==> config.mk <==
export PLATFORM = asap7
export DESIGN_NAME = ula_pixel_fetch
export DESIGN_NICKNAME = d
export VERILOG_FILES = /design/src/rtl/ula_pixel_fetch_pkg.sv /design/src/rtl/zx_attr_color.sv /design/src/rtl/ula_pixel_fetch.sv
export SDC_FILE = /design/constraint.sdc
export NUM_CORES = 1
export LEC_CHECK = 0
export ABC_AREA = 1
export BUFFER_PORTS_ARGS = -buffer_cell BUFx2_ASAP7_75t_R
export CORE_MARGIN = 2
export CORE_UTILIZATION = 60
export CORNER = TC
export DETAILED_ROUTE_END_ITERATION = 10
export GPL_TIMING_DRIVEN = 0
export PLACE_DENSITY = 0.93
export SKIP_CTS_REPAIR_TIMING = 1
export SKIP_LAST_GASP = 1
export SYNTH_ARGS = -nofsm -noshare
export SYNTH_HDL_FRONTEND = slang
export SYNTH_HIERARCHICAL = 1
export SYNTH_MINIMUM_KEEP_SIZE = 0
export SYNTH_SLANG_ARGS = --single-unit
==> constraint.sdc <==
# times in ps, capacitances in fF
create_clock -name clk -period 550 [get_ports clk]
set_input_delay 27.5 -clock clk [delete_from_list [all_inputs] [get_ports clk]]
set_output_delay 27.5 -clock clk [all_outputs]
set_load 2 [all_outputs]
==> src/rtl/ula_pixel_fetch_pkg.sv <==
`default_nettype none
// ============================================================================
// ula_pixel_fetch_pkg : FSM encoding, screen geometry and colour helpers
// Revision: 1.0
// ============================================================================
package ula_pixel_fetch_pkg;

  localparam int          SCREEN_ROWS       = 192;
  localparam int          SCREEN_COLS       = 32;
  localparam int          PIX_PER_COL       = 8;
  localparam logic [12:0] ATTR_BASE_DEFAULT = 13'h1800;

  localparam logic [3:0]  LVL_OFF    = 4'h0;
  localparam logic [3:0]  LVL_NORMAL = 4'hC;
  localparam logic [3:0]  LVL_BRIGHT = 4'hF;

  typedef enum logic [2:0] {
    ST_IDLE     = 3'd0,
    ST_PRE_BMP  = 3'd1,
    ST_PRE_ATTR = 3'd2,
    ST_PRE_LAT  = 3'd3,
    ST_ACTIVE   = 3'd4
  } state_e;

  // Bitmap rows are interleaved in thirds: y[7:6] third, y[2:0] pixel row, y[5:3] char row.
  function automatic logic [12:0] bmp_addr(input logic [7:0] y, input logic [4:0] col);
    return {y[7:6], y[2:0], y[5:3], col};
  endfunction

  function automatic logic [12:0] attr_addr(input logic [12:0] base, input logic [7:0] y,
                                            input logic [4:0] col);
    return base + {3'b000, y[7:3], col};
  endfunction

  // GRB border colour at normal intensity, returned as {r, g, b}.
  function automatic logic [11:0] border_rgb(input logic [2:0] grb);
    return {grb[1] ? LVL_NORMAL : LVL_OFF,
            grb[2] ? LVL_NORMAL : LVL_OFF,
            grb[0] ? LVL_NORMAL : LVL_OFF};
  endfunction

endpackage
`default_nettype wire

==> src/rtl/zx_attr_color.sv <==
`default_nettype none
// ============================================================================
// zx_attr_color : maps (attribute byte, pixel bit, flash phase) to 12-bit RGB
// Revision: 1.0
// ============================================================================
module zx_attr_color
  import ula_pixel_fetch_pkg::*;
(
  input  logic [7:0]  attr_i,
  input  logic        pix_bit_i,
  input  logic        flash_phase_i,
  output logic [11:0] rgb_o
);

  logic       w_swap;
  logic [2:0] w_grb;
  logic [3:0] w_on_lvl;

  // Flashing cells swap ink and paper while the frame counter's top bit is set.
  assign w_swap   = attr_i[7] & flash_phase_i;
  assign w_grb    = (pix_bit_i ^ w_swap) ? attr_i[2:0] : attr_i[5:3];
  assign w_on_lvl = attr_i[6] ? LVL_BRIGHT : LVL_NORMAL;

  assign rgb_o = {w_grb[1] ? w_on_lvl : LVL_OFF,
                  w_grb[2] ? w_on_lvl : LVL_OFF,
                  w_grb[0] ? w_on_lvl : LVL_OFF};

endmodule
`default_nettype wire

==> src/rtl/ula_pixel_fetch.sv <==
`default_nettype none
// ============================================================================
// ula_pixel_fetch : per-line bitmap/attribute fetch and pixel serialiser
// Revision: 1.0
// ============================================================================
module ula_pixel_fetch
  import ula_pixel_fetch_pkg::*;
#(
  parameter int          PIX_DIV   = 2,
  parameter logic [12:0] ATTR_BASE = ATTR_BASE_DEFAULT
) (
  input  logic        clk,
  input  logic        reset,
  input  logic        line_start,
  input  logic [7:0]  line_num,
  input  logic        frame_start,
  input  logic [2:0]  border_color,
  output logic [12:0] vram_addr,
  input  logic [7:0]  vram_data,
  output logic [3:0]  pix_r,
  output logic [3:0]  pix_g,
  output logic [3:0]  pix_b,
  output logic        pixel_valid,
  output logic        busy
);

  localparam int         DIV_SH    = (PIX_DIV == 2) ? 1 : 0;
  localparam logic [9:0] TOTAL_CYC = 10'(SCREEN_COLS * PIX_PER_COL * PIX_DIV);
  localparam logic [9:0] COL_MASK  = 10'(PIX_PER_COL * PIX_DIV - 1);
  localparam logic [9:0] SUB_MASK  = 10'(PIX_DIV - 1);
  localparam logic [4:0] LAST_COL  = 5'(SCREEN_COLS - 1);

  state_e      state_q;
  logic [7:0]  y_q;
  logic [4:0]  flash_q;
  logic [9:0]  cnt_q;
  logic [7:0]  shift_q;
  logic [7:0]  attr_q;
  logic [7:0]  hold_bmp_q;
  logic [7:0]  hold_attr_q;
  logic [12:0] vram_addr_q;
  logic [11:0] pix_q;
  logic        valid_q;
  logic        busy_q;

  logic        w_row_ok;
  logic [9:0]  w_n;
  logic [9:0]  w_n_ccl;
  logic [9:0]  w_c_ccl;
  logic [4:0]  w_n_col;
  logic        w_col_edge;
  logic        w_pix_adv;
  logic        w_last;
  logic [7:0]  w_src_attr;
  logic        w_src_bit;
  logic [11:0] w_rgb;
  logic [11:0] w_border;

  // w_n is the active-cycle index that the registered outputs will show next.
  assign w_row_ok   = (line_num < 8'(SCREEN_ROWS));
  assign w_n        = cnt_q + 10'd1;
  assign w_n_ccl    = w_n & COL_MASK;
  assign w_c_ccl    = cnt_q & COL_MASK;
  assign w_n_col    = w_n[DIV_SH+7:DIV_SH+3];
  assign w_col_edge = (w_n_ccl == 10'd0);
  assign w_pix_adv  = ((w_n & SUB_MASK) == 10'd0);
  assign w_last     = (w_n == TOTAL_CYC);
  assign w_border   = border_rgb(border_color);

  always_comb begin
    w_src_attr = attr_q;
    w_src_bit  = shift_q[7];
    if (state_q == ST_PRE_LAT) begin
      w_src_attr = vram_data;
      w_src_bit  = hold_bmp_q[7];
    end else if (w_col_edge) begin
      w_src_attr = hold_attr_q;
      w_src_bit  = hold_bmp_q[7];
    end else if (w_pix_adv) begin
      w_src_bit  = shift_q[6];
    end
  end

  zx_attr_color u_color (
    .attr_i        (w_src_attr),
    .pix_bit_i     (w_src_bit),
    .flash_phase_i (flash_q[4]),
    .rgb_o         (w_rgb)
  );

  always_ff @(posedge clk) begin
    if (reset) begin
      state_q     <= ST_IDLE;
      y_q         <= '0;
      flash_q     <= '0;
      cnt_q       <= '0;
      shift_q     <= '0;
      attr_q      <= '0;
      hold_bmp_q  <= '0;
      hold_attr_q <= '0;
      vram_addr_q <= '0;
      pix_q       <= '0;
      valid_q     <= 1'b0;
      busy_q      <= 1'b0;
    end else begin
      if (frame_start) begin
        flash_q <= flash_q + 5'd1;
      end
      if (line_start) begin
        // A new line always discards whatever was in flight.
        pix_q   <= w_border;
        valid_q <= 1'b0;
        cnt_q   <= '0;
        if (w_row_ok) begin
          state_q     <= ST_PRE_BMP;
          busy_q      <= 1'b1;
          y_q         <= line_num;
          vram_addr_q <= bmp_addr(line_num, 5'd0);
        end else begin
          state_q <= ST_IDLE;
          busy_q  <= 1'b0;
        end
      end else begin
        case (state_q)
          ST_IDLE: begin
            pix_q <= w_border;
          end
          ST_PRE_BMP: begin
            pix_q       <= w_border;
            vram_addr_q <= attr_addr(ATTR_BASE, y_q, 5'd0);
            state_q     <= ST_PRE_ATTR;
          end
          ST_PRE_ATTR: begin
            pix_q      <= w_border;
            hold_bmp_q <= vram_data;
            state_q    <= ST_PRE_LAT;
          end
          ST_PRE_LAT: begin
            shift_q     <= hold_bmp_q;
            attr_q      <= vram_data;
            pix_q       <= w_rgb;
            valid_q     <= 1'b1;
            cnt_q       <= '0;
            vram_addr_q <= bmp_addr(y_q, 5'd1);
            state_q     <= ST_ACTIVE;
          end
          ST_ACTIVE: begin
            if (w_last) begin
              state_q <= ST_IDLE;
              valid_q <= 1'b0;
              busy_q  <= 1'b0;
              pix_q   <= w_border;
            end else begin
              cnt_q <= w_n;
              pix_q <= w_rgb;
              if (w_col_edge) begin
                shift_q <= hold_bmp_q;
                attr_q  <= hold_attr_q;
              end else if (w_pix_adv) begin
                shift_q <= {shift_q[6:0], 1'b0};
              end
              // Prefetch the following column; nothing to fetch past the last one.
              if (w_n_col != LAST_COL) begin
                if (w_n_ccl == 10'd0) begin
                  vram_addr_q <= bmp_addr(y_q, w_n_col + 5'd1);
                end else if (w_n_ccl == 10'd1) begin
                  vram_addr_q <= attr_addr(ATTR_BASE, y_q, w_n_col + 5'd1);
                end
                if (w_c_ccl == 10'd1) begin
                  hold_bmp_q <= vram_data;
                end else if (w_c_ccl == 10'd2) begin
                  hold_attr_q <= vram_data;
                end
              end
            end
          end
          default: begin
            state_q <= ST_IDLE;
            valid_q <= 1'b0;
            busy_q  <= 1'b0;
          end
        endcase
      end
    end
  end

  assign vram_addr   = vram_addr_q;
  assign pix_r       = pix_q[11:8];
  assign pix_g       = pix_q[7:4];
  assign pix_b       = pix_q[3:0];
  assign pixel_valid = valid_q;
  assign busy        = busy_q;

endmodule
`default_nettype wire

* Yosys cells after proc, flatten, opt, wreduce, memory -nomap -nowiden
Index checks and enable logic that the tools add are counted.
Storage, ports and cells: register bits after elaboration 85, latch bits 0, RAM bits 0, ROM bits 0, input bits 23, output and inout bits 27, logic and storage cells 109, memories 0
Operators by class: $add $sub $neg 5, multiply operators 0, div/mod/pow operators 0, order comparisons 1, equality and inequality tests 21, shift operators 0, muxes and demuxes 44, bitwise logic cells 6, reduce and logical (&&, ||, !) cells 20
Operators by type and width (count):
- $mux 13 | 6
- $mux 8 | 9
- $pmux 8 s2 | 3
- $pmux 13 s3 | 1
- $pmux 12 s3 | 1
- $add 12x11->13 const A | 2
- $mux 12 | 2
- $mux 4 | 6
- $logic_not 10->1 | 2
- $pmux 10 s2 | 1
- $pmux 3 s5 | 1
- $ne 3x3->1 const B | 4
- $add 10x1->10 const B | 1
- $add 5x1->5 const B | 2
- $eq 10x10->1 const B | 1
- $mux 10 | 1
- $ne 2x2->1 const B | 5
- $reduce_and 2->1 | 5
- $reduce_and 5->1 | 2
- $mux 3 | 3
- $eq 4x1->1 const B | 2
- $lt 8x8->1 const B | 1
- $reduce_bool 4->1 | 2
- $mux 1 | 7
- other kinds (21) | 27

* Longest topological paths before layout
Gate-level depths: netlist of run 1.
depth in word-level cells 11, depth in mapped cells 16, depth with buffers taken out 15

* By module
Netlist of run 1, hierarchy kept.
Modules (own cells, without submodules):
- ula_pixel_fetch | times used 1, cells each 592, area an instance 69.969 µm², sequential area each 24.786 µm²
- zx_attr_color | times used 1, cells each 25, area an instance 2.508 µm², sequential area each 0.000 µm²

* Worst setup path before layout of run 1
No wires, ideal clock.
path kind reg2reg, start point register cnt_q[0], end point register pix_q[7], library setup time 5.7 ps, data arrival time 407.4 ps, required time 544.3 ps, setup slack 136.9 ps, stages on the path, launching flop included 15, buffers on the path 3, clock period less this slack 413.1 ps, cells stage by stage DFFHQNx1 NOR2x2 NAND2x2 BUFx6f BUFx2 AO21x1 NOR2x1 AO21x1 AOI21x1 INVx4 NAND3x1 NAND2x1 BUFx2 AND2x2 OA21x2
On the way: cells in the longest elaborated chain, start to end 11, elaborated cells on any way between the ends 16, classes of those cells add/sub: 1; eq/ne: 1; mux: 10; bitwise: 2; reduce/logical: 2
Ends and longest elaborated chain:
- from (decl) | RTL line ula_pixel_fetch.sv:36 | logic [9:0] cnt_q;
- from (signal assigned) | RTL line ula_pixel_fetch.sv:154 | cnt_q <= w_n;
- $add 10x1->10 (*) | RTL line ula_pixel_fetch.sv:61 | assign w_n = cnt_q + 10'd1;
- $logic_not 10->1 (*) | RTL line ula_pixel_fetch.sv:65 | assign w_col_edge = (w_n_ccl == 10'd0);
- $mux 8 (*) | RTL line ula_pixel_fetch.sv:76 | end else if (w_col_edge) begin
- $mux 8 (*) | RTL line ula_pixel_fetch.sv:73 | if (state_q == ST_PRE_LAT) begin
- net w_src_attr[7] | RTL line ula_pixel_fetch.sv:54 | logic [7:0] w_src_attr;
- $and 1x1->1 (*) | RTL line zx_attr_color.sv:20 | assign w_swap = attr_i[7] & flash_phase_i;
- $xor 1x1->1 (*) | RTL line zx_attr_color.sv:21 | assign w_grb = (pix_bit_i ^ w_swap) ? attr_i[2:0] : attr_i[5:3];
- $mux 3 (*) | RTL line zx_attr_color.sv:21
- $mux 4 (*) | RTL line zx_attr_color.sv:25 | w_grb[2] ? w_on_lvl : LVL_OFF,
- net w_rgb[7] | RTL line ula_pixel_fetch.sv:56 | logic [11:0] w_rgb;
- $mux 12 | RTL line ula_pixel_fetch.sv:148 | if (w_last) begin
- $pmux 12 s3 (*) | RTL line ula_pixel_fetch.sv:124 | case (state_q)
- $mux 12 (*) | RTL line ula_pixel_fetch.sv:109 | if (line_start) begin
- to (signal assigned) | RTL line ula_pixel_fetch.sv:111 | pix_q <= w_border;
- to (signal assigned) | RTL line ula_pixel_fetch.sv:126 | pix_q <= w_border;
- to (signal assigned) | RTL line ula_pixel_fetch.sv:152 | pix_q <= w_border;
- to (decl) | RTL line ula_pixel_fetch.sv:42 | logic [11:0] pix_q;
The timed path passes the listed nets; every way through them passes the cells marked *. A chain may end at the register's enable or synchronous reset.

* Worst setup path in the final report of run 1
start point register cnt_q[0], end point register pix_q[11]
On the way: cells in the longest elaborated chain, start to end 11, elaborated cells on any way between the ends 16, classes of those cells add/sub: 1; eq/ne: 1; mux: 10; bitwise: 2; reduce/logical: 2
Ends and longest elaborated chain:
- $add 10x1->10 (*) | RTL line ula_pixel_fetch.sv:61
- $logic_not 10->1 (*) | RTL line ula_pixel_fetch.sv:65
- $mux 8 (*) | RTL line ula_pixel_fetch.sv:76
- $mux 8 (*) | RTL line ula_pixel_fetch.sv:73
- net w_src_attr[7] | RTL line ula_pixel_fetch.sv:54
- $and 1x1->1 (*) | RTL line zx_attr_color.sv:20
- $xor 1x1->1 (*) | RTL line zx_attr_color.sv:21
- $mux 3 (*) | RTL line zx_attr_color.sv:21
- $mux 4 (*) | RTL line zx_attr_color.sv:24 | assign rgb_o = {w_grb[1] ? w_on_lvl : LVL_OFF,
- net w_rgb[11] | RTL line ula_pixel_fetch.sv:56
- $mux 12 | RTL line ula_pixel_fetch.sv:148
- $pmux 12 s3 (*) | RTL line ula_pixel_fetch.sv:124
- $mux 12 (*) | RTL line ula_pixel_fetch.sv:109
Marked as above.

==> flow_metrics.env, run 1 <==
export IMPL_power_internal_mw=0.274
export IMPL_p_switching_mw=0.0905
export IMPL_syn_avg_cell_area_um2=0.117
export IMPL_critPathMaxStageDelay_ps=80
export IMPL_route_antenna_remaining_nets=0
export IMPL_drt_vias_per_instance=6.85
export IMPL_min_path_type="in -> reg"
export IMPL_p_seq_share_pct=51.9
export IMPL_m4_length_um=110
export IMPL_finalWirelength_mm=1.39
export IMPL_setup_violations=0
export IMPL_start_kind="flip-flop"
export IMPL_mostFrequentLayoutCell="INVx1"
export IMPL_netlist_instances=617
export IMPL_io_pins=50
export IMPL_wl_m2_um=504
export IMPL_final_seq_area_um2=24.8
export IMPL_crit_path_top_delay_cell="DFFHQNx1"
export IMPL_clk_latency_ps=65
export IMPL_swShare_pct=24.8
export IMPL_slew_viol_final=0
export IMPL_tightestPinTransition_ps=83.1
export IMPL_clkSlewWorstSetupHoldPaths_ps=27
export IMPL_place_congestion=0.557
export IMPL_final_cell_mix="INVx1, BUFx2, DFFHQNx1"
export IMPL_wire_per_inst_um=1.80
export IMPL_cts_sinks=85
export IMPL_status="completed"
export IMPL_drtIter0Drc=58
export IMPL_min_period_ps=447
export IMPL_ir_drop_uv=2560
export IMPL_ys_seq_area_share_pct=34.2
export IMPL_drcViolationCount=0
export IMPL_multi_input_area_um2=40.5
export IMPL_cpLargestDelayFamily="compound AO/OA/AOI/OAI gates"
export IMPL_die_h_um=15.0
export IMPL_fill_cells=538
export IMPL_initial_core_util_pct=61.5
export IMPL_cts_tree="built"
export IMPL_dieWidth_um=15.0
export IMPL_area_growth_pct=11.6
export IMPL_clkPwrFrac_pct=36.3
export IMPL_dieArea_um2=225
export IMPL_synth_cell_type_count=26
export IMPL_ys_warn_count=33
export IMPL_grt_pass1_vias=4981
export IMPL_path_cells="NOR2x2 > NAND2x2 > BUFx6f > BUFx2 > AO21x1 > NOR2x1 > AO21x1 > AOI21x1 > INVx4 > NAND3x1 > NAND2x1 > BUFx2 > INVx1 > OAI21x1 > OA21x2"
export IMPL_clockBufferDepth=2
export IMPL_vias=5257
export IMPL_dpl_hpwl_mm=1.08
export IMPL_grt_max_degree=14
export IMPL_max_slew_margin_rel_pct=74.0
export IMPL_syn_nets=640
export IMPL_cp_arrival_ps=510
export IMPL_drt_pass1_iterations=4
export IMPL_fmax_mhz=2240
export IMPL_drive_above_1_share_pct=28.2
export IMPL_post_route_period_util_pct=81.3
export IMPL_maxCapViolCount=0
export IMPL_path_buf_inv=5
export IMPL_stdcell_area_um2=80.9
export IMPL_crit_path_end_kind="flip-flop"
export IMPL_combinationalPowerShare_pct=11.8
export IMPL_top_layer="M5"
export IMPL_leakagePower_nw=75.0
export IMPL_worstPathRequired_ps=613
export IMPL_grt_pass1_wl_mm=2.26
export IMPL_port_buffers=47
export IMPL_netlist_area_um2=72.5
export IMPL_cp_max_fo=10
export IMPL_cts_root_buf="BUFx4"
export IMPL_grt_use_total_pct=7.41
export IMPL_wl_m3_um=721
export IMPL_antenna_cells=0
export IMPL_htreeDepth=3
export IMPL_powerDensity_nw_per_um2=4510
export IMPL_ys_ff_latch=85
export IMPL_rsz0062_at_grt="false"
export IMPL_layout_nets=706
export IMPL_grt_overflow_total=0
export IMPL_fin_tns_setup_ps=0
export IMPL_coreArea_um2=118
export IMPL_numCtsBuffers=9
export IMPL_timing_hold_violations_final=0
export IMPL_finClkSkew_ps=4.23
export IMPL_num_rows=40
export IMPL_crit_type="reg -> reg"
export IMPL_place_area_um2=78.2
-- through the flow --
step           hold WS (ps)  utilization, %  total power [mW]  cells  setup WS (ps)
2_1_floorplan          38.2               -             0.229    617            137
4_1_cts               -14.0            68.2             0.364    760            101
3_3_place_gp           57.5            66.4             0.238    744            112
3_5_place_dp           57.9            66.4             0.239    744            106
5_1_grt               0.616            68.7             0.374    768           80.6
6_report               1.45            68.7             0.365    768            103
-- worst min-delay path: cells and delay by family --
kind / cells / cell delay, ps
AO/OA/AOI/OAI: 3 / 39
buffers and inverters: 1 / 17
-- registers in the layout, indices dropped and copies added, names as in the netlist --
register     cells
busy             1
y_q              8
attr_q           8
pix_q           12
flash_q          5
state_q          3
pixel_valid      1
shift_q          8
vram_addr       13
hold_attr_q      8
hold_bmp_q       8
cnt_q           10
-- kinds of logic (layout without fill, tap and decap cells) --
group,count (synthesis),after routing,synth area share (%)
compound gates,197,197,29.9
xor+xnor,1,1,0.221
flops,85,85,34.2
buf+inv,133,204,9.94
simple gates,201,201,25.8
-- layout make-up --
class                           instances  area share (%)
Tap cell                               80            2.88
Inverter                               94            5.15
Multi-Input combinational cell        399            50.0
Timing Repair Buffer                   55            4.95
Buffer                                 39            3.75
Clock inverter                          1          0.0901
Clock buffer                           15            2.50
Sequential cell                        85            30.6
-- layer usage --
layer | vias up | global-route usage (%)
M7 | - | 0
M6 | 0 | 0
M5 | 0 | 2.85
M4 | 57 | 1.18
M3 | 285 | 15.5
M2 | 2798 | 16.3
M1 | 2117 | -
-- final timing paths --
check | from | to | slack (ps) | cells after the start
worst max-delay path | cnt_q[0]$_SDFFE_PP0P_ | pix_q[11]$_SDFFE_PP0P_ | 103 | 15
worst min-delay path | border_color[1] | pix_q[11]$_SDFFE_PP0P_ | 1 | 4
worst max register to register | cnt_q[0]$_SDFFE_PP0P_ | pix_q[11]$_SDFFE_PP0P_ | 103 | 15
worst min register to register | shift_q[0]$_SDFFE_PP0P_ | shift_q[0]$_SDFFE_PP0P_ | 62 | 1
-- synth_stat cells, drive strengths merged --
| cell type | count | share of area [%] |
|---|---|---|
| AND2 | 26 | 3.1 |
| AOI21 | 47 | 7.6 |
| INV | 94 | 5.8 |
| OA21 | 23 | 3.2 |
| BUF | 39 | 4.2 |
| AOI22 | 7 | 1.4 |
| OA211 | 19 | 3.1 |
| AOI211 | 2 | 0.48 |
| AO22 | 2 | 0.36 |
| NAND2 | 55 | 7.1 |
| AOI221 | 2 | 0.56 |
| OR2 | 3 | 0.36 |
| NOR2 | 84 | 10 |
| OR3 | 11 | 1.3 |
| DFFHQN | 85 | 34 |
| AND3 | 15 | 1.8 |
| NAND3 | 7 | 1.5 |
| OAI21 | 43 | 6.9 |
| AO21 | 52 | 6.3 |
| XOR2 | 1 | 0.22 |
-- power by group through the flow --
stage	registers (mW)	logic, mW	clock network, mW
final	0.189	0.0432	0.132
after detailed placement	0.197	0.0419	0
after global placement	0.197	0.0412	0
after CTS	0.189	0.0421	0.133
after global routing	0.189	0.0452	0.139
after floorplan	0.197	0.0324	0
Power figures use the tool's default switching activity.
==> inputs of run 2 (changes only) <==
==> constraint.sdc (replaced) <==
# times in ps, capacitances in fF
create_clock -name clk -period 420 [get_ports clk]
set_input_delay 21 -clock clk [delete_from_list [all_inputs] [get_ports clk]]
set_output_delay 21 -clock clk [all_outputs]
set_load 2 [all_outputs]
==> flow_metrics.env, run 2 (synthesis results as in run 1) <==
export IMPL_status="completed"
export IMPL_mostFrequentLayoutCell="BUFx2"
export IMPL_finalWirelength_mm=1.42
export IMPL_drt_vias_per_instance=6.86
export IMPL_fill_cells=518
export IMPL_grt_pass1_vias=4981
export IMPL_die_h_um=15.0
export IMPL_final_cell_mix="BUFx2, INVx1, DFFHQNx1"
export IMPL_finClkSkew_ps=4.18
export IMPL_grt_use_total_pct=7.41
export IMPL_crit_type="reg -> reg"
export IMPL_whs_endpoint="cnt_q[0]$_SDFFE_PP0P_"
export IMPL_cp_arrival_ps=466
export IMPL_drt_pass1_iterations=4
export IMPL_setup_violations=0
export IMPL_place_area_um2=78.2
export IMPL_leakagePower_nw=77.1
export IMPL_wire_per_inst_um=1.82
export IMPL_reg2reg_setup_slack_ps=19
export IMPL_grt_pass1_wl_mm=2.26
export IMPL_min_period_ps=401
export IMPL_cp_max_fo=10
export IMPL_worstPathRequired_ps=485
export IMPL_min_from="reset"
export IMPL_antenna_cells=0
export IMPL_initial_core_util_pct=61.5
export IMPL_worstReg2RegStart="state_q[2]$_SDFFE_PP0P_"
export IMPL_reg2reg_depth=16
export IMPL_holdPathStages=4
export IMPL_dieArea_um2=225
export IMPL_wl_m2_um=519
export IMPL_reg2reg_to="pix_q[11]$_SDFFE_PP0P_"
export IMPL_powerDensity_nw_per_um2=5840
export IMPL_largest_reg_flops=13
export IMPL_power_mw=0.480
export IMPL_crit_path_end_kind="flip-flop"
export IMPL_max_slew_margin_rel_pct=73.8
export IMPL_clk_latency_ps=64
export IMPL_timing_hold_ws_ps=2.63
export IMPL_m4_length_um=113
export IMPL_post_route_period_util_pct=95.4
export IMPL_fin_tns_setup_ps=0
export IMPL_port_buffers=47
export IMPL_place_congestion=0.557
export IMPL_cts_tree="built"
export IMPL_drcViolationCount=0
export IMPL_vias=5373
export IMPL_htreeDepth=3
export IMPL_setup_slack_ps=19.4
export IMPL_route_antenna_remaining_nets=0
export IMPL_drive_above_1_share_pct=30.2
export IMPL_rsz0062_at_grt="false"
export IMPL_tightestPinTransition_ps=83.9
export IMPL_drtIter0Drc=52
export IMPL_clkSlewWorstSetupHoldPaths_ps=27
export IMPL_num_rows=40
export IMPL_clockBufferDepth=2
export IMPL_numCtsBuffers=9
export IMPL_stdcell_area_um2=82.3
export IMPL_cts_sinks=85
export IMPL_dp_slack_ps=-24.2
export IMPL_dieWidth_um=15.0
export IMPL_area_growth_pct=13.5
export IMPL_grt_overflow_total=0
export IMPL_fmax_mhz=2500
export IMPL_io_pins=50
export IMPL_timing_hold_violations_final=0
export IMPL_ir_drop_uv=3260
export IMPL_grt_max_degree=14
export IMPL_slew_viol_final=0
export IMPL_dpl_hpwl_mm=1.08
export IMPL_maxCapViolCount=0
export IMPL_cts_root_buf="BUFx4"
export IMPL_coreArea_um2=118
export IMPL_wl_m3_um=735
export IMPL_layout_nets=721
export IMPL_start_kind="flip-flop"
export IMPL_min_path_type="in -> reg"
[run 2: final cells by class]
cell class	count	area, um2	share of cell area, %
clock inverters	1	0.0729	0.0886
clock buffers	15	2.03	2.46
well taps	80	2.33	2.84
repair buffers	71	5.26	6.40
plain buffers	38	3.03	3.69
flip-flops and latches	85	24.8	30.1
inverters	94	4.18	5.09
multi-input cells	399	40.5	49.3
[run 2: worst max-delay path: stages (launching register included)]
cell and delay (ps):
DFFHQNx1 66, INVx1 20, OR2x2 33, NOR2x1 18
BUFx6f 26, INVx2 13, NAND2x1 16, NOR2x1 13
AO21x1 33, AOI21x1 39, INVx4 17, NAND3x1 21
NAND2x1 16, BUFx2 22, INVx1 10, OAI21x1 9
OA21x2 24
[run 2: where the power goes]
part / internal [mW] / leakage, nW / total, mW / switching (mW)
clock network: 0.0920 / 2.75 / 0.174 / 0.0818
logic: 0.0237 / 55.6 / 0.0584 / 0.0347
registers: 0.245 / 18.8 / 0.248 / 0.00298
[run 2: how the worst max path moves through the flow]
stage	startpoint	endpoint	slack, ps
final	state_q[2]$_SDFFE_PP0P_	pix_q[11]$_SDFFE_PP0P_	19
after global routing	cnt_q[2]$_SDFFE_PP0P_	pix_q[11]$_SDFFE_PP0P_	2
after CTS	cnt_q[0]$_SDFFE_PP0P_	pix_q[11]$_SDFFE_PP0P_	-29
after detailed placement	cnt_q[0]$_SDFFE_PP0P_	pix_q[11]$_SDFFE_PP0P_	-24
after global placement	cnt_q[0]$_SDFFE_PP0P_	pix_q[11]$_SDFFE_PP0P_	-18
after floorplan	cnt_q[0]$_SDFFE_PP0P_	pix_q[7]$_SDFFE_PP0P_	7
[run 2: metal layers]
layer	global-route usage (%)	vias up	part of all wire (%)
M1	-	2147	-
M3	15.5	318	52
M2	16.3	2849	36
M7	0	-	0
M4	1.18	59	7.9
M5	2.85	0	3.7
M6	0	0	0
[run 2: per-stage QoR]
stage	util, %	std cells
2_1_floorplan	-	617
3_3_place_gp	66.4	744
3_5_place_dp	66.4	744
4_1_cts	68.2	760
5_1_grt	69.8	783
6_report	69.8	783
==> inputs of run 3 (changes only) <==
--- a/config.mk
+++ b/config.mk
@@ -5,7 +5,7 @@
 export SDC_FILE = /design/constraint.sdc
 export NUM_CORES = 1
 export LEC_CHECK = 0
-export ABC_AREA = 1
+export ABC_AREA = 0
 export BUFFER_PORTS_ARGS = -buffer_cell BUFx2_ASAP7_75t_R
 export CORE_MARGIN = 2
 export CORE_UTILIZATION = 60
==> flow_metrics.env, run 3 <==
export IMPL_crit_path_end_kind="flip-flop"
export IMPL_whs_endpoint="flash_q[0]$_SDFFE_PP0P_"
export IMPL_timing_hold_violations_final=0
export IMPL_p_seq_share_pct=50.7
export IMPL_grt_max_degree=14
export IMPL_grt_use_total_pct=8.01
export IMPL_area_growth_pct=18.4
export IMPL_synth_cell_type_count=34
export IMPL_yosys_top_cells_area="DFFHQNx1, NAND2x1, OA211x2"
export IMPL_io_pins=50
export IMPL_timing_hold_ws_ps=8.87
export IMPL_route_antenna_remaining_nets=0
export IMPL_ys_warn_count=33
export IMPL_grt_pass1_vias=4741
export IMPL_swShare_pct=23.5
export IMPL_post_route_period_util_pct=101
export IMPL_clk_latency_ps=71
export IMPL_crit_type="reg -> reg"
export IMPL_initial_core_util_pct=62.8
export IMPL_power_internal_mw=0.376
export IMPL_cp_max_fo=10
export IMPL_cts_sinks=85
export IMPL_p_switching_mw=0.116
export IMPL_drt_vias_per_instance=7.10
export IMPL_fmax_mhz=2370
export IMPL_min_period_ps=422
export IMPL_min_path_type="in -> reg"
export IMPL_netlist_instances=557
export IMPL_synth_top_area_share_pct=36.3
export IMPL_grt_overflow_total=0
export IMPL_numCtsBuffers=9
export IMPL_multi_input_area_um2=37.2
export IMPL_place_congestion=0.587
export IMPL_ys_seq_area_share_pct=36.3
export IMPL_finalWirelength_mm=1.52
export IMPL_clkSlewWorstSetupHoldPaths_ps=44
export IMPL_clockBufferDepth=2
export IMPL_slew_viol_final=0
export IMPL_largest_reg_flops=13
export IMPL_start_kind="flip-flop"
export IMPL_async_reset_ff_share_pct=0
export IMPL_worstReg2RegStart="cnt_q[2]$_SDFFE_PP0P_"
export IMPL_drive_above_1_share_pct=44.1
export IMPL_leakagePower_nw=81.5
export IMPL_ir_drop_uv=6590
export IMPL_violations="negative setup slack"
export IMPL_tightestPinTransition_ps=78.9
export IMPL_power_mw=0.492
export IMPL_place_area_um2=74.0
export IMPL_cts_tree="built"
export IMPL_clkPwrFrac_pct=37.1
export IMPL_htreeDepth=3
export IMPL_dieArea_um2=215
export IMPL_yosysTopAreaCell="DFFHQNx1"
export IMPL_max_slew_margin_rel_pct=75.3
export IMPL_combinationalPowerShare_pct=12.2
export IMPL_finClkSkew_ps=8.95
export IMPL_reg2reg_depth=12
export IMPL_netlist_area_um2=68.2
export IMPL_cts_root_buf="BUFx2"
export IMPL_grt_pass1_wl_mm=2.28
export IMPL_holdPathStages=4
export IMPL_dp_slack_ps=-21.2
export IMPL_ys_ff_latch=85
export IMPL_drcViolationCount=0
export IMPL_min_from="frame_start"
export IMPL_stdcell_area_um2=80.8
export IMPL_layout_nets=692
export IMPL_setup_violations=3
export IMPL_num_rows=38
export IMPL_drtIter0Drc=145
export IMPL_layout_cells_non_filler=749
export IMPL_powerDensity_nw_per_um2=6090
export IMPL_coreArea_um2=109
export IMPL_antenna_cells=0
export IMPL_die_h_um=14.7
export IMPL_syn_nets=580
export IMPL_reg2reg_to="vram_addr[0]$_SDFFE_PP0P_"
export IMPL_final_cell_mix="BUFx2, DFFHQNx1, INVx1"
export IMPL_vias=5315
export IMPL_worstPathRequired_ps=477
export IMPL_maxCapViolCount=0
export IMPL_synthTopCellsByCount="DFFHQNx1, INVx1, NAND2x1, AND2x2, AO21x1"
export IMPL_dpl_hpwl_mm=1.09
export IMPL_wire_per_inst_um=2.03
export IMPL_dp_cells=681
export IMPL_final_seq_area_um2=24.8
export IMPL_fin_tns_setup_ps=-5.46
export IMPL_syn_avg_cell_area_um2=0.122
export IMPL_mostFrequentLayoutCell="BUFx2"
export IMPL_reg2reg_setup_slack_ps=-2
export IMPL_drt_pass1_iterations=4
export IMPL_fin_util_pct=74.4
export IMPL_dieWidth_um=14.7
export IMPL_cp_arrival_ps=479
export IMPL_status="complete, but fails checks"
export IMPL_ys_flop_type="DFFHQNx1"
export IMPL_rsz0062_at_grt="true"
export IMPL_port_buffers=48
export IMPL_synth_most_common_cell="DFFHQNx1"
export IMPL_setup_slack_ps=-2.47
export IMPL_fill_cells=505
run 3: worst max-delay path: stages (launching register included):
cell,delay (ps)
DFFHQNx1,61
BUFx6f,24
OR4x1,42
BUFx6f,24
BUFx6f,21
OR5x1,50
BUFx6f,24
OA211x2,39
OA22x2,29
BUFx6f,21
BUFx12f,20
OR3x1,36
NAND2x2,12
run 3: cell type report:
class	count	share of cell area, %
inverters	55	2.98
repair buffers	103	9.77
multi-input cells	370	46.1
plain buffers	45	4.95
well taps	76	2.74
flip-flops and latches	85	30.7
clock buffers	15	2.76
run 3: kinds of logic (layout without fill, tap and decap cells):
| group | count (synthesis) | count (layout) | share of synthesized area [%] |
|---|---|---|---|
| AO/OA/AOI/OAI | 144 | 144 | 23.0 |
| XOR/XNOR | 10 | 10 | 2.39 |
| buffers and inverters | 102 | 218 | 9.45 |
| AND/OR/NAND/NOR | 216 | 216 | 28.9 |
| flip-flops | 85 | 85 | 36.3 |
run 3: worst max-delay path by stage:
| stage | slack [ps] | from | to |
|---|---|---|---|
| floorplan | 1 | cnt_q[2]$_SDFFE_PP0P_ | pix_q[11]$_SDFFE_PP0P_ |
| global placement | -15 | state_q[0]$_SDFFE_PP0P_ | pix_q[11]$_SDFFE_PP0P_ |
| detailed placement | -21 | state_q[1]$_SDFFE_PP0P_ | pix_q[11]$_SDFFE_PP0P_ |
| CTS | -26 | state_q[0]$_SDFFE_PP0P_ | pix_q[11]$_SDFFE_PP0P_ |
| global route | -5 | cnt_q[3]$_SDFFE_PP0P_ | pix_q[11]$_SDFFE_PP0P_ |
| finish | -2 | cnt_q[2]$_SDFFE_PP0P_ | vram_addr[0]$_SDFFE_PP0P_ |
run 3: power groups by stage:
stage	clock network, mW	registers [mW]	logic [mW]
final	0.182	0.250	0.0601
after global routing	0.189	0.250	0.0628
after CTS	0.182	0.250	0.0538
after detailed placement	0	0.260	0.0536
after global placement	0	0.260	0.0527
after floorplan	0	0.260	0.0402
run 3: routing by layer:
metal | vias to the layer above | wire, um | GRT usage, % | share of wire (%)
M1 | 2100 | - | - | -
M2 | 2805 | 532 | 17.1 | 35
M3 | 361 | 792 | 17.0 | 52
M4 | 44 | 159 | 3.10 | 10
M5 | 3 | 34 | 1.60 | 2.2
M6 | 2 | 0 | 0 | 0
M7 | - | 0 | 0 | 0
